--- src/rtl/lfsr_prbs_lock_check.sv ---
// Self-synchronising PRBS checker: per-bit error mask, HUNT/LOCKED lock tracking
// and saturating error/word statistics gathered while locked.
module lfsr_prbs_lock_check #(
  parameter int unsigned           LFSR_WIDTH   = 31,
  parameter logic [LFSR_WIDTH-1:0] LFSR_POLY    = 31'h10000001,
  parameter logic [LFSR_WIDTH-1:0] LFSR_INIT    = '1,
  parameter string                 LFSR_CONFIG  = "FIBONACCI",
  parameter bit                    REVERSE      = 1'b0,
  parameter bit                    INVERT       = 1'b1,
  parameter int unsigned           DATA_WIDTH   = 8,
  parameter string                 STYLE        = "AUTO",
  parameter int unsigned           LOCK_COUNT   = 16,
  parameter int unsigned           UNLOCK_COUNT = 4,
  parameter int unsigned           COUNT_WIDTH  = 32
) (
  input  logic                   clk,
  input  logic                   rst,
  input  logic [DATA_WIDTH-1:0]  data_in,
  input  logic                   data_in_valid,
  input  logic                   clear_counts,
  output logic [DATA_WIDTH-1:0]  data_out,
  output logic                   data_out_valid,
  output logic                   locked,
  output logic [COUNT_WIDTH-1:0] err_count,
  output logic [COUNT_WIDTH-1:0] word_count
);

  localparam int unsigned POP_W    = $clog2(DATA_WIDTH + 1);
  localparam bit          GALOIS   = (LFSR_CONFIG == "GALOIS");
  localparam logic [15:0] LOCK_N   = 16'(LOCK_COUNT);
  localparam logic [15:0] UNLOCK_N = 16'(UNLOCK_COUNT);

  typedef enum logic {HUNT, LOCKED} lock_state_t;

  // One received bit through the checker: returns {error_bit, next_state}.
  // The Galois form is the transposed FIR of the Fibonacci predictor.
  function automatic logic [LFSR_WIDTH:0] lfsr_step(input logic [LFSR_WIDTH-1:0] st,
                                                    input logic b);
    logic [LFSR_WIDTH-1:0] nxt;
    logic                  pred;
    if (GALOIS) begin
      pred = st[LFSR_WIDTH-1];
      nxt  = (st << 1) ^ ({LFSR_WIDTH{b}} & LFSR_POLY);
    end else begin
      pred = ^(st & LFSR_POLY);
      nxt  = {b, st[LFSR_WIDTH-1:1]};
    end
    return {b ^ pred, nxt};
  endfunction

  logic [LFSR_WIDTH-1:0]  lfsr_state;
  logic [LFSR_WIDTH-1:0]  lfsr_next;
  logic [DATA_WIDTH-1:0]  din_ord;
  logic [DATA_WIDTH-1:0]  err_bits;
  logic [DATA_WIDTH-1:0]  mask;
  logic [POP_W-1:0]       pop;
  logic [COUNT_WIDTH:0]   err_sum;
  logic [15:0]            run_count;
  logic [15:0]            run_inc;
  lock_state_t            state;

  always_comb begin
    din_ord = '0;
    for (int unsigned i = 0; i < DATA_WIDTH; i++) begin
      din_ord[i] = (REVERSE ? data_in[DATA_WIDTH-1-i] : data_in[i]) ^ INVERT;
    end
  end

  // Mask bits are returned in data_in bit order regardless of REVERSE.
  always_comb begin
    mask = '0;
    for (int unsigned i = 0; i < DATA_WIDTH; i++) begin
      mask[i] = REVERSE ? err_bits[DATA_WIDTH-1-i] : err_bits[i];
    end
  end

  if (STYLE == "REDUCTION") begin : g_unrolled
    for (genvar i = 0; i < DATA_WIDTH; i++) begin : g_bit
      logic [LFSR_WIDTH-1:0] st_in;
      logic [LFSR_WIDTH-1:0] st_out;
      if (i == 0) begin : g_head
        assign st_in = lfsr_state;
      end else begin : g_link
        assign st_in = g_bit[i-1].st_out;
      end
      assign {err_bits[DATA_WIDTH-1-i], st_out} = lfsr_step(st_in, din_ord[DATA_WIDTH-1-i]);
    end
    assign lfsr_next = g_bit[DATA_WIDTH-1].st_out;
  end else begin : g_loop
    logic [LFSR_WIDTH-1:0] st;
    always_comb begin
      st       = lfsr_state;
      err_bits = '0;
      for (int unsigned i = 0; i < DATA_WIDTH; i++) begin
        {err_bits[DATA_WIDTH-1-i], st} = lfsr_step(st, din_ord[DATA_WIDTH-1-i]);
      end
      lfsr_next = st;
    end
  end

  always_ff @(posedge clk) begin
    if (rst) begin
      lfsr_state     <= LFSR_INIT;
      data_out       <= '0;
      data_out_valid <= 1'b0;
    end else begin
      data_out_valid <= data_in_valid;
      if (data_in_valid) begin
        lfsr_state <= lfsr_next;
        data_out   <= mask;
      end
    end
  end

  always_comb begin
    pop = '0;
    for (int unsigned i = 0; i < DATA_WIDTH; i++) begin
      pop = pop + POP_W'(data_out[i]);
    end
  end

  assign err_sum = {1'b0, err_count} + (COUNT_WIDTH+1)'(pop);
  assign run_inc = run_count + 16'd1;

  // Lock FSM and statistics act on the registered mask, one cycle behind data_out.
  always_ff @(posedge clk) begin
    if (rst) begin
      state      <= HUNT;
      locked     <= 1'b0;
      run_count  <= '0;
      err_count  <= '0;
      word_count <= '0;
    end else begin
      if (data_out_valid) begin
        if (state == LOCKED) begin
          if (word_count != '1) word_count <= word_count + COUNT_WIDTH'(1);
          err_count <= err_sum[COUNT_WIDTH] ? '1 : err_sum[COUNT_WIDTH-1:0];
        end
        case (state)
          HUNT: begin
            if (pop != '0) begin
              run_count <= '0;
            end else if (run_inc == LOCK_N) begin
              state     <= LOCKED;
              locked    <= 1'b1;
              run_count <= '0;
            end else begin
              run_count <= run_inc;
            end
          end
          LOCKED: begin
            if (pop == '0) begin
              run_count <= '0;
            end else if (run_inc == UNLOCK_N) begin
              state     <= HUNT;
              locked    <= 1'b0;
              run_count <= '0;
            end else begin
              run_count <= run_inc;
            end
          end
          default: begin
            state  <= HUNT;
            locked <= 1'b0;
          end
        endcase
      end
      if (clear_counts) begin
        err_count  <= '0;
        word_count <= '0;
      end
    end
  end

endmodule

--- config.mk ---
export PLATFORM = asap7
export DESIGN_NAME = lfsr_prbs_lock_check
export DESIGN_NICKNAME = d
export VERILOG_FILES = /design/src/rtl/lfsr_prbs_lock_check.sv
export SDC_FILE = /design/constraint.sdc
export NUM_CORES = 1
export LEC_CHECK = 0
export BUFFER_PORTS_ARGS = -buffer_cell BUFx2_ASAP7_75t_R
export CAP_MARGIN = 20
export CORE_MARGIN = 1
export CORE_UTILIZATION = 60
export CORNER = TC
export DETAILED_ROUTE_END_ITERATION = 10
export HOLD_SLACK_MARGIN = 3.0
export MAX_ROUTING_LAYER = M5
export PLACE_DENSITY = 0.91
export SYNTH_ARGS = -nofsm -noshare
export SYNTH_HDL_FRONTEND = slang
export SYNTH_SLANG_ARGS = --single-unit
--- constraint.sdc ---
# times in ps, capacitances in fF
create_clock -name clk -period 1435 [get_ports clk]
set_input_delay 0 -clock clk [delete_from_list [all_inputs] [get_ports clk]]
set_output_delay 0 -clock clk [all_outputs]
set_load 10 [all_outputs]
==> summary.md, run 1 <==
| Metric | Value |
|---|---|
| ANT nets after route | 0 |
| Initial DRC count | 162 |
| DRC Markers | 0 |
| Power per cell area | 2425 nW/µm² |
| Hold WS | 6.079 ps |
| Cts hold-fix bufs | 35 |
| Port Buffers | 85 |
| RD Place Congestion | 0.6144 |
| Worst Path Required | 1504 ps |
| Worst vdd ir | 0.8311 mV |
| CP max FO | 24 |
| Tmin final | 815.0 ps |
| Count of pins over their slew limit | 0 |
| Worst path most repeated cell | FAx1 |
| Clock skew | 4.995 ps |
| Hold Path Class | input port to register |
| Vias | 6317 |
| Syn. warnings | 1 |
| Setup Total Neg Slack | 0 ps |
| Post-synth top cells | DFFHQNx1, INVx1, NAND2x1 |
| Grt total ovfl | 0 |
| Worst slew pin tran | 203.4 ps |
| Largest net degree at the start of global routing | 57 |
| CORE AREA | 144.3 µm² |
| CP Class | register to register |
| Global-route wire length before repair | 2653 µm |
| Post-synth top area share | 39.75% |
| Via density | 6.927 |
| Most used DFF post-synth | DFFHQNx1 |
| Leak | 101.0 nW |
| DR pass1 iterations | 6 |
| Mapped Nets | 725 |
| Final Cycle Share | 56.79% |
| CTS tree | done |
| Fmax | 1.227 GHz |
| Num CTS Buffers | 17 |
| Mapped Avg Cell Area | 0.1266 µm² |
| Ys async rst share | 0% |
| # resized after CTS | 0 |
| Proportion of layout cells with a drive suffix above 1 | 37.14% |
| Post-CTS setup buffers | 0 |
| Critical Path Source Type | register |
| Most frequent cell after synthesis | DFFHQNx1 |
| CP Buf/Inv Count | 2 |
| Max Cap Viol | 0 |
| Seq cells post-synth | 122 |
| H-Tree Depth | 4 |
| Worst slew margin | 36.45% |
| Hpwl dp | 1104 µm |
| Later-pin clock latency in the skew report | 83 ps |
| Antenna diodes | 0 |
| Die area | 202.0 µm² |
| Drt total wl | 1604 µm |
| CP Data Arrival Time | 884 ps |
| CP Capture Type | register |
| GRT Overall Usage | 13.05% |
| Max incr delay on CP | 83 ps |
| Netlist cell types | 29 |
| Worst path cell trace | FAx1 > FAx1 > INVx1 > FAx1 > NOR2x1 > FAx1 > INVx1 > FAx1 > OR3x1 > OA211x2 > OA22x2 > OR3x1 > NOR2x1 > OR4x1 > AND3x1 |
| # setup viols final | 0 |
| Placed Instances | 847 |
| Synth area leaders | DFFHQNx1, NAND2x1, XNOR2x2 |
| Row count | 44 |
| Final std cells w/o fill | 912 |
| Clock Sinks | 122 |
| Final hold vios | 0 |
| Top Ports | 86 |
| Reg area | 35.58 µm² |
| Die width | 14.21 µm |
| Netlist Area Pre-Place | 89.49 µm² |
| Clock buffer depth | 2 |
| Chip Height | 14.21 µm |
| Vias in the first global route | 6010 |
| Mapped Cells | 707 |
| Root Driver | BUFx4 |
| Status | completed |
| Multi-input logic area | 46.85 µm² |
| Cell taking the most area after synthesis | DFFHQNx1 |
| WL/cell | 1.759 µm |
| Initial Utilization | 62.00% |
| Worst path top cell family by delay | adder cells |
| FILL cells | 663 |
| Sequential element share of the synthesized area | 39.75% |
| Final #Nets | 831 |
| Slowest cell on the critical path | FAx1 |
| Area growth from synthesis to layout | 16.10% |
| Reg clk slew, reported paths | 14 ps |
| RSZ-0062 raised after global routing | false |
-- power breakdown --
part | leakage [nW] | total [mW] | switching, mW | internal, mW
combinational | 66.2 | 0.0283 | 0.0169 | 0.0114
sequential | 26.6 | 0.105 | 0.00179 | 0.103
clock | 8.20 | 0.119 | 0.0411 | 0.0776
-- through the flow --
stage,area [µm²],setup WS [ps],util [%],power [mW]
after global routing,103.9,590.3,71.98,0.2568
after floorplan,89.49,732.9,-,0.1318
after global placement,95.75,669.8,66.33,0.1338
final,103.9,620.0,71.98,0.2520
after detailed placement,95.75,625.9,66.33,0.1343
after CTS,103.9,627.8,71.98,0.2518
-- worst paths after layout --
kind            startpoint        endpoint  slack [ps]  cells after the start
max reg2reg    data_out[1]   err_count[17]         620                     15
max            data_out[1]   err_count[17]         620                     15
min             data_in[2]  lfsr_state[28]           6                      7
min reg2reg  err_count[31]   err_count[31]          60                      1
-- registers in the layout, summed over array words and instances (netlist names) --
name / count
err_count: 32
data_out: 8
data_out_valid: 1
lfsr_state: 31
state: 1
word_count: 32
run_count: 16
locked: 1
-- routing by layer --
layer	global-route usage (%)	vias to the layer above	wire length [µm]
M7	-	-	0
M6	-	0	0
M5	2.531	0	44
M4	3.508	62	154
M3	21.69	350	850
M2	20.81	3369	553
M1	-	2536	-
-- cells in the final DEF (no fill, tap or decap), drive strengths merged, types with 18 or more instances in the layout --
| cell | count |
|---|---|
| AND2 | 39 |
| NAND2 | 69 |
| AND3 | 28 |
| BUF | 150 |
| OA211 | 22 |
| DFFHQN | 122 |
| NOR2 | 18 |
| INV | 102 |
| OA21 | 20 |
| OR4 | 26 |
| XNOR2 | 36 |
| OR2 | 22 |
| OAI21 | 22 |
| AO21 | 45 |
| OR3 | 49 |
-- logic make-up after synthesis --
family                   Yosys count  share of synthesized area [%]
AND/OR/NAND/NOR                  269                          27.34
adder cells (fa/ha/maj)            7                          1.515
XOR/XNOR                          46                          8.244
buffers and inverters            135                          7.902
AO/OA/AOI/OAI                    128                          15.25
flip-flops                       122                          39.75
-- final cells by class --
class                   count  share of cell area, %
clock buffers              28                  5.220
inverters                 100                  4.224
multi-input cells         450                  45.09
repair buffers            122                  8.588
well taps                  88                  2.470
clock inverters             2                 0.1684
flip-flops and latches    122                  34.24
-- worst reg2reg max path, stage by stage (launching register included) --
cell      delay (ps)
DFFHQNx1          69
FAx1              70
FAx1              83
INVx1             20
FAx1              78
NOR2x1            31
FAx1              76
INVx1             32
FAx1              38
OR3x1             37
OA211x2           36
OA22x2            36
OR3x1             46
NOR2x1            78
OR4x1             45
AND3x1            25
(Power assumes the default switching activity.)
==> run 2, diff against run 1 <==
--- a/config.mk
+++ b/config.mk
@@ -5,6 +5,7 @@
 export SDC_FILE = /design/constraint.sdc
 export NUM_CORES = 1
 export LEC_CHECK = 0
+export ABC_AREA = 1
 export BUFFER_PORTS_ARGS = -buffer_cell BUFx2_ASAP7_75t_R
 export CAP_MARGIN = 20
 export CORE_MARGIN = 1
==> constraint.sdc (replaced) <==
# times in ps, capacitances in fF
create_clock -name clk -period 760 [get_ports clk]
set_input_delay 0 -clock clk [delete_from_list [all_inputs] [get_ports clk]]
set_output_delay 0 -clock clk [all_outputs]
set_load 10 [all_outputs]
==> run 2 against run 1 <==
  * Sequential share of layout area shrank 4.7 points
  * Clock skew up 1.2 ps
  * Non-clock buffer count grew 8
  * Largest cell class unchanged
  * Setup slack worse by 540 ps
  * Synthesized cell count is 19% higher
  * Final cell count is 16% higher
  * Count of clock-buffer cells in the layout is 5 lower
  * Critical path type unchanged
  * Global-route usage rose by 0.68 points
==> summary.md, run 2 <==
| Metric | Value |
|---|---|
| Status | completed |
| Grt total ovfl | 0 (unchanged) |
| CP Capture Type | register |
| Most used DFF post-synth | DFFHQNx1 |
| Leak | 110.5 nW (+9.4%) |
| Die width | 15.18 µm (+6.8%) |
| Mapped Avg Cell Area | 0.1243 µm² (-1.8%) |
| Netlist cell types | 34 (+17%) |
| Combinational Power Share | 13.4% (+2.1 points) |
| Clock Sinks | 122 (unchanged) |
| ANT nets after route | 0 (unchanged) |
| Largest net degree at the start of global routing | 48 (-16%) |
| Initial Utilization | 61.30% (-0.70 points) |
| WL/cell | 1.817 µm (+3.3%) |
| Total Power | 526.0 µW (+110%) |
| Final hold vios | 0 (unchanged) |
| Hpwl dp | 1289 µm (+17%) |
| CTS tree | done |
| Vias | 7312 (+16%) |
| Most common library cell in the layout ignoring fill and taps | INVx1 |
| # resized after CTS | 0 (unchanged) |
| Max Cap Viol | 0 (unchanged) |
| Chip Height | 15.18 µm (+6.8%) |
| Syn. warnings | 1 (unchanged) |
| Cell taking the most area after synthesis | DFFHQNx1 |
| Count of pins over their slew limit | 0 (unchanged) |
| GRT Overall Usage | 13.73% (+0.68 points) |
| Sw frac | 26.64% (+2.9 points) |
| Initial DRC count | 181 (+12%) |
| Mapped Cells | 839 (+19%) |
| Top Ports | 86 (unchanged) |
| RSZ-0062 raised after global routing | false |
| Fmax | 1.473 GHz (+20%) |
| Reg area | 35.58 µm² (unchanged) |
| CORE AREA | 170.1 µm² (+18%) |
| Worst vdd ir | 1.695 mV (+100%) |
| CP Class | register to register |
| Sequential share of power | 37.9% (-3.7 points) |
| Multi-input logic area | 59.44 µm² (+27%) |
| CP Data Arrival Time | 741 ps (-142 ps) |
| Drt total wl | 1928 µm (+20%) |
| Reg clk slew, reported paths | 15 ps (about the same) |
| Proportion of layout cells with a drive suffix above 1 | 32.23% (-4.9 points) |
| Vias in the first global route | 7010 (+17%) |
| Num CTS Buffers | 17 (unchanged) |
| Post-synth top cells | INVx1, DFFHQNx1, AOI21x1 |
| Row count | 48 (+9.1%) |
| Critical Path Source Type | register |
| Post-CTS setup buffers | 0 (unchanged) |
| Final #Nets | 970 (+17%) |
| Ys async rst share | 0% (unchanged) |
| Die area | 230.5 µm² (+14%) |
| RD Place Congestion | 0.6392 (+4.0%) |
| FILL cells | 730 (+10%) |
| Sequential element share of the synthesized area | 34.13% (-5.6 points) |
| Root Driver | BUFx4 |
| Worst slew margin | 15.72% (-21 points) |
| Via density | 6.892 (-0.50%) |
| Netlist Area Pre-Place | 104.2 µm² (+16%) |
| Fin util | 70.89% (-1.1 points) |
| # setup viols final | 0 (unchanged) |
| Synth area leaders | DFFHQNx1, XOR2x2, AOI21x1 |
| Int Pwr | 385.7 µW (+100%) |
| Most frequent cells in the layout | INVx1, BUFx2, DFFHQNx1, AOI21x1, OAI21x1 |
| Cts hold-fix bufs | 40 (+14%) |
| Area growth from synthesis to layout | 15.65% |
| Clock buffer depth | 2 (unchanged) |
| Worst slew pin tran | 269.7 ps (+66.34 ps) |
| Worst Path Required | 822 ps (-682 ps) |
| Port Buffers | 85 (unchanged) |
| Mapped Nets | 857 (+18%) |
| Setup Total Neg Slack | 0 ps (unchanged) |
| Largest registers | err_count: 32 flops, word_count: 32 flops, lfsr_state: 31 flops |
| Sw Pwr | 140.1 µW (+130%) |
| Hold Path Class | input port to register |
| Clk pwr share | 48.7% (+1.6 points) |
| Most frequent cell after synthesis | INVx1 |
| Tmin final | 679.1 ps (-135.9 ps) |
| Final Cycle Share | 89.35% (+33 points) |
| Pre-CTS WS | 96.92 ps (-529.0 ps) |
| Power per cell area | 4363 nW/µm² (+80%) |
| H-Tree Depth | 4 (unchanged) |
| Clock skew | 6.238 ps (+1.243 ps) |
| Post-synth top area share | 34.13% (-5.6 points) |
| Antenna diodes | 0 (unchanged) |
| DR pass1 iterations | 4 (-2) |
| CP max FO | 23 (-4.2%) |
| Seq cells post-synth | 122 (unchanged) |
| Global-route wire length before repair | 3226 µm (+22%) |
| Worst setup margin | 80.91 ps (-539.1 ps) |
| Later-pin clock latency in the skew report | 85 ps (+2 ps) |
| DRC Markers | 0 (unchanged) |
-- run 2: kinds of logic (layout without fill, tap and decap cells) --
logic type / count (synthesis) / in the layout / share of synthesized area, %
AO/OA/AOI/OAI: 247 / 247 / 25.55
flip-flops: 122 / 122 / 34.13
XOR/XNOR: 60 / 60 / 9.245
buffers and inverters: 182 / 308 / 8.853
AND/OR/NAND/NOR: 221 / 221 / 20.92
adder cells (fa/ha/maj): 7 / 7 / 1.301
-- run 2: area by class of cell --
| type | count | share of cell area (%) |
|---|---|---|
| repair buffers | 130 | 7.921 |
| clock inverters | 9 | 0.9917 |
| clock buffers | 23 | 4.583 |
| well taps | 96 | 2.322 |
| inverters | 146 | 5.369 |
| flip-flops and latches | 122 | 29.51 |
| multi-input cells | 535 | 49.30 |
-- run 2: power groups by stage --
stage                     clock, mW  combinational [mW]  sequential, mW
after CTS                     0.256              0.0702           0.199
after global routing          0.263              0.0737           0.199
final                         0.256              0.0707           0.199
after detailed placement          0              0.0661           0.205
after global placement            0              0.0656           0.205
after floorplan                   0              0.0593           0.205
-- run 2: worst paths after layout --
| path | start | end | slack (ps) | cells past startpoint |
|---|---|---|---|---|
| setup / recovery | data_out[1] | err_count[25] | 81 | 16 |
| hold / removal | data_in[0] | data_out[0] | 9 | 6 |
| setup reg to reg | data_out[1] | err_count[25] | 81 | 16 |
| hold reg to reg | lfsr_state[23] | lfsr_state[15] | 52 | 1 |
-- run 2: layer usage --
layer  routed length (µm)  track usage (%)  up-vias
M1                      -                -     2923
M2                    716            23.64     3946
M3                   1002            22.12      376
M4                    164            2.812       67
M5                     44            2.478        0
M6                      0                -        0
M7                      0                -        -
-- run 2: through the flow --
step	instances	cell area, µm²	hold slack [ps]
after floorplan	839	104.2	-3.211
after global placement	989	110.9	17.02
after detailed placement	989	110.9	16.81
after CTS	1061	120.6	6.073
after global routing	1061	120.6	7.451
final	1061	120.6	9.250
-- run 2: critical path: stages (launching register included) --
cell and delay [ps]:
DFFHQNx1 62, FAx1 74, FAx1 67, INVx1 20
FAx1 80, NOR2x1 30, FAx1 45, INVx1 23
FAx1 30, NOR2x1 16, AO21x2 32, NAND2x1 14
OR3x2 45, NOR2x1 14, BUFx3 40, INVx1 43
AOI21x1 19
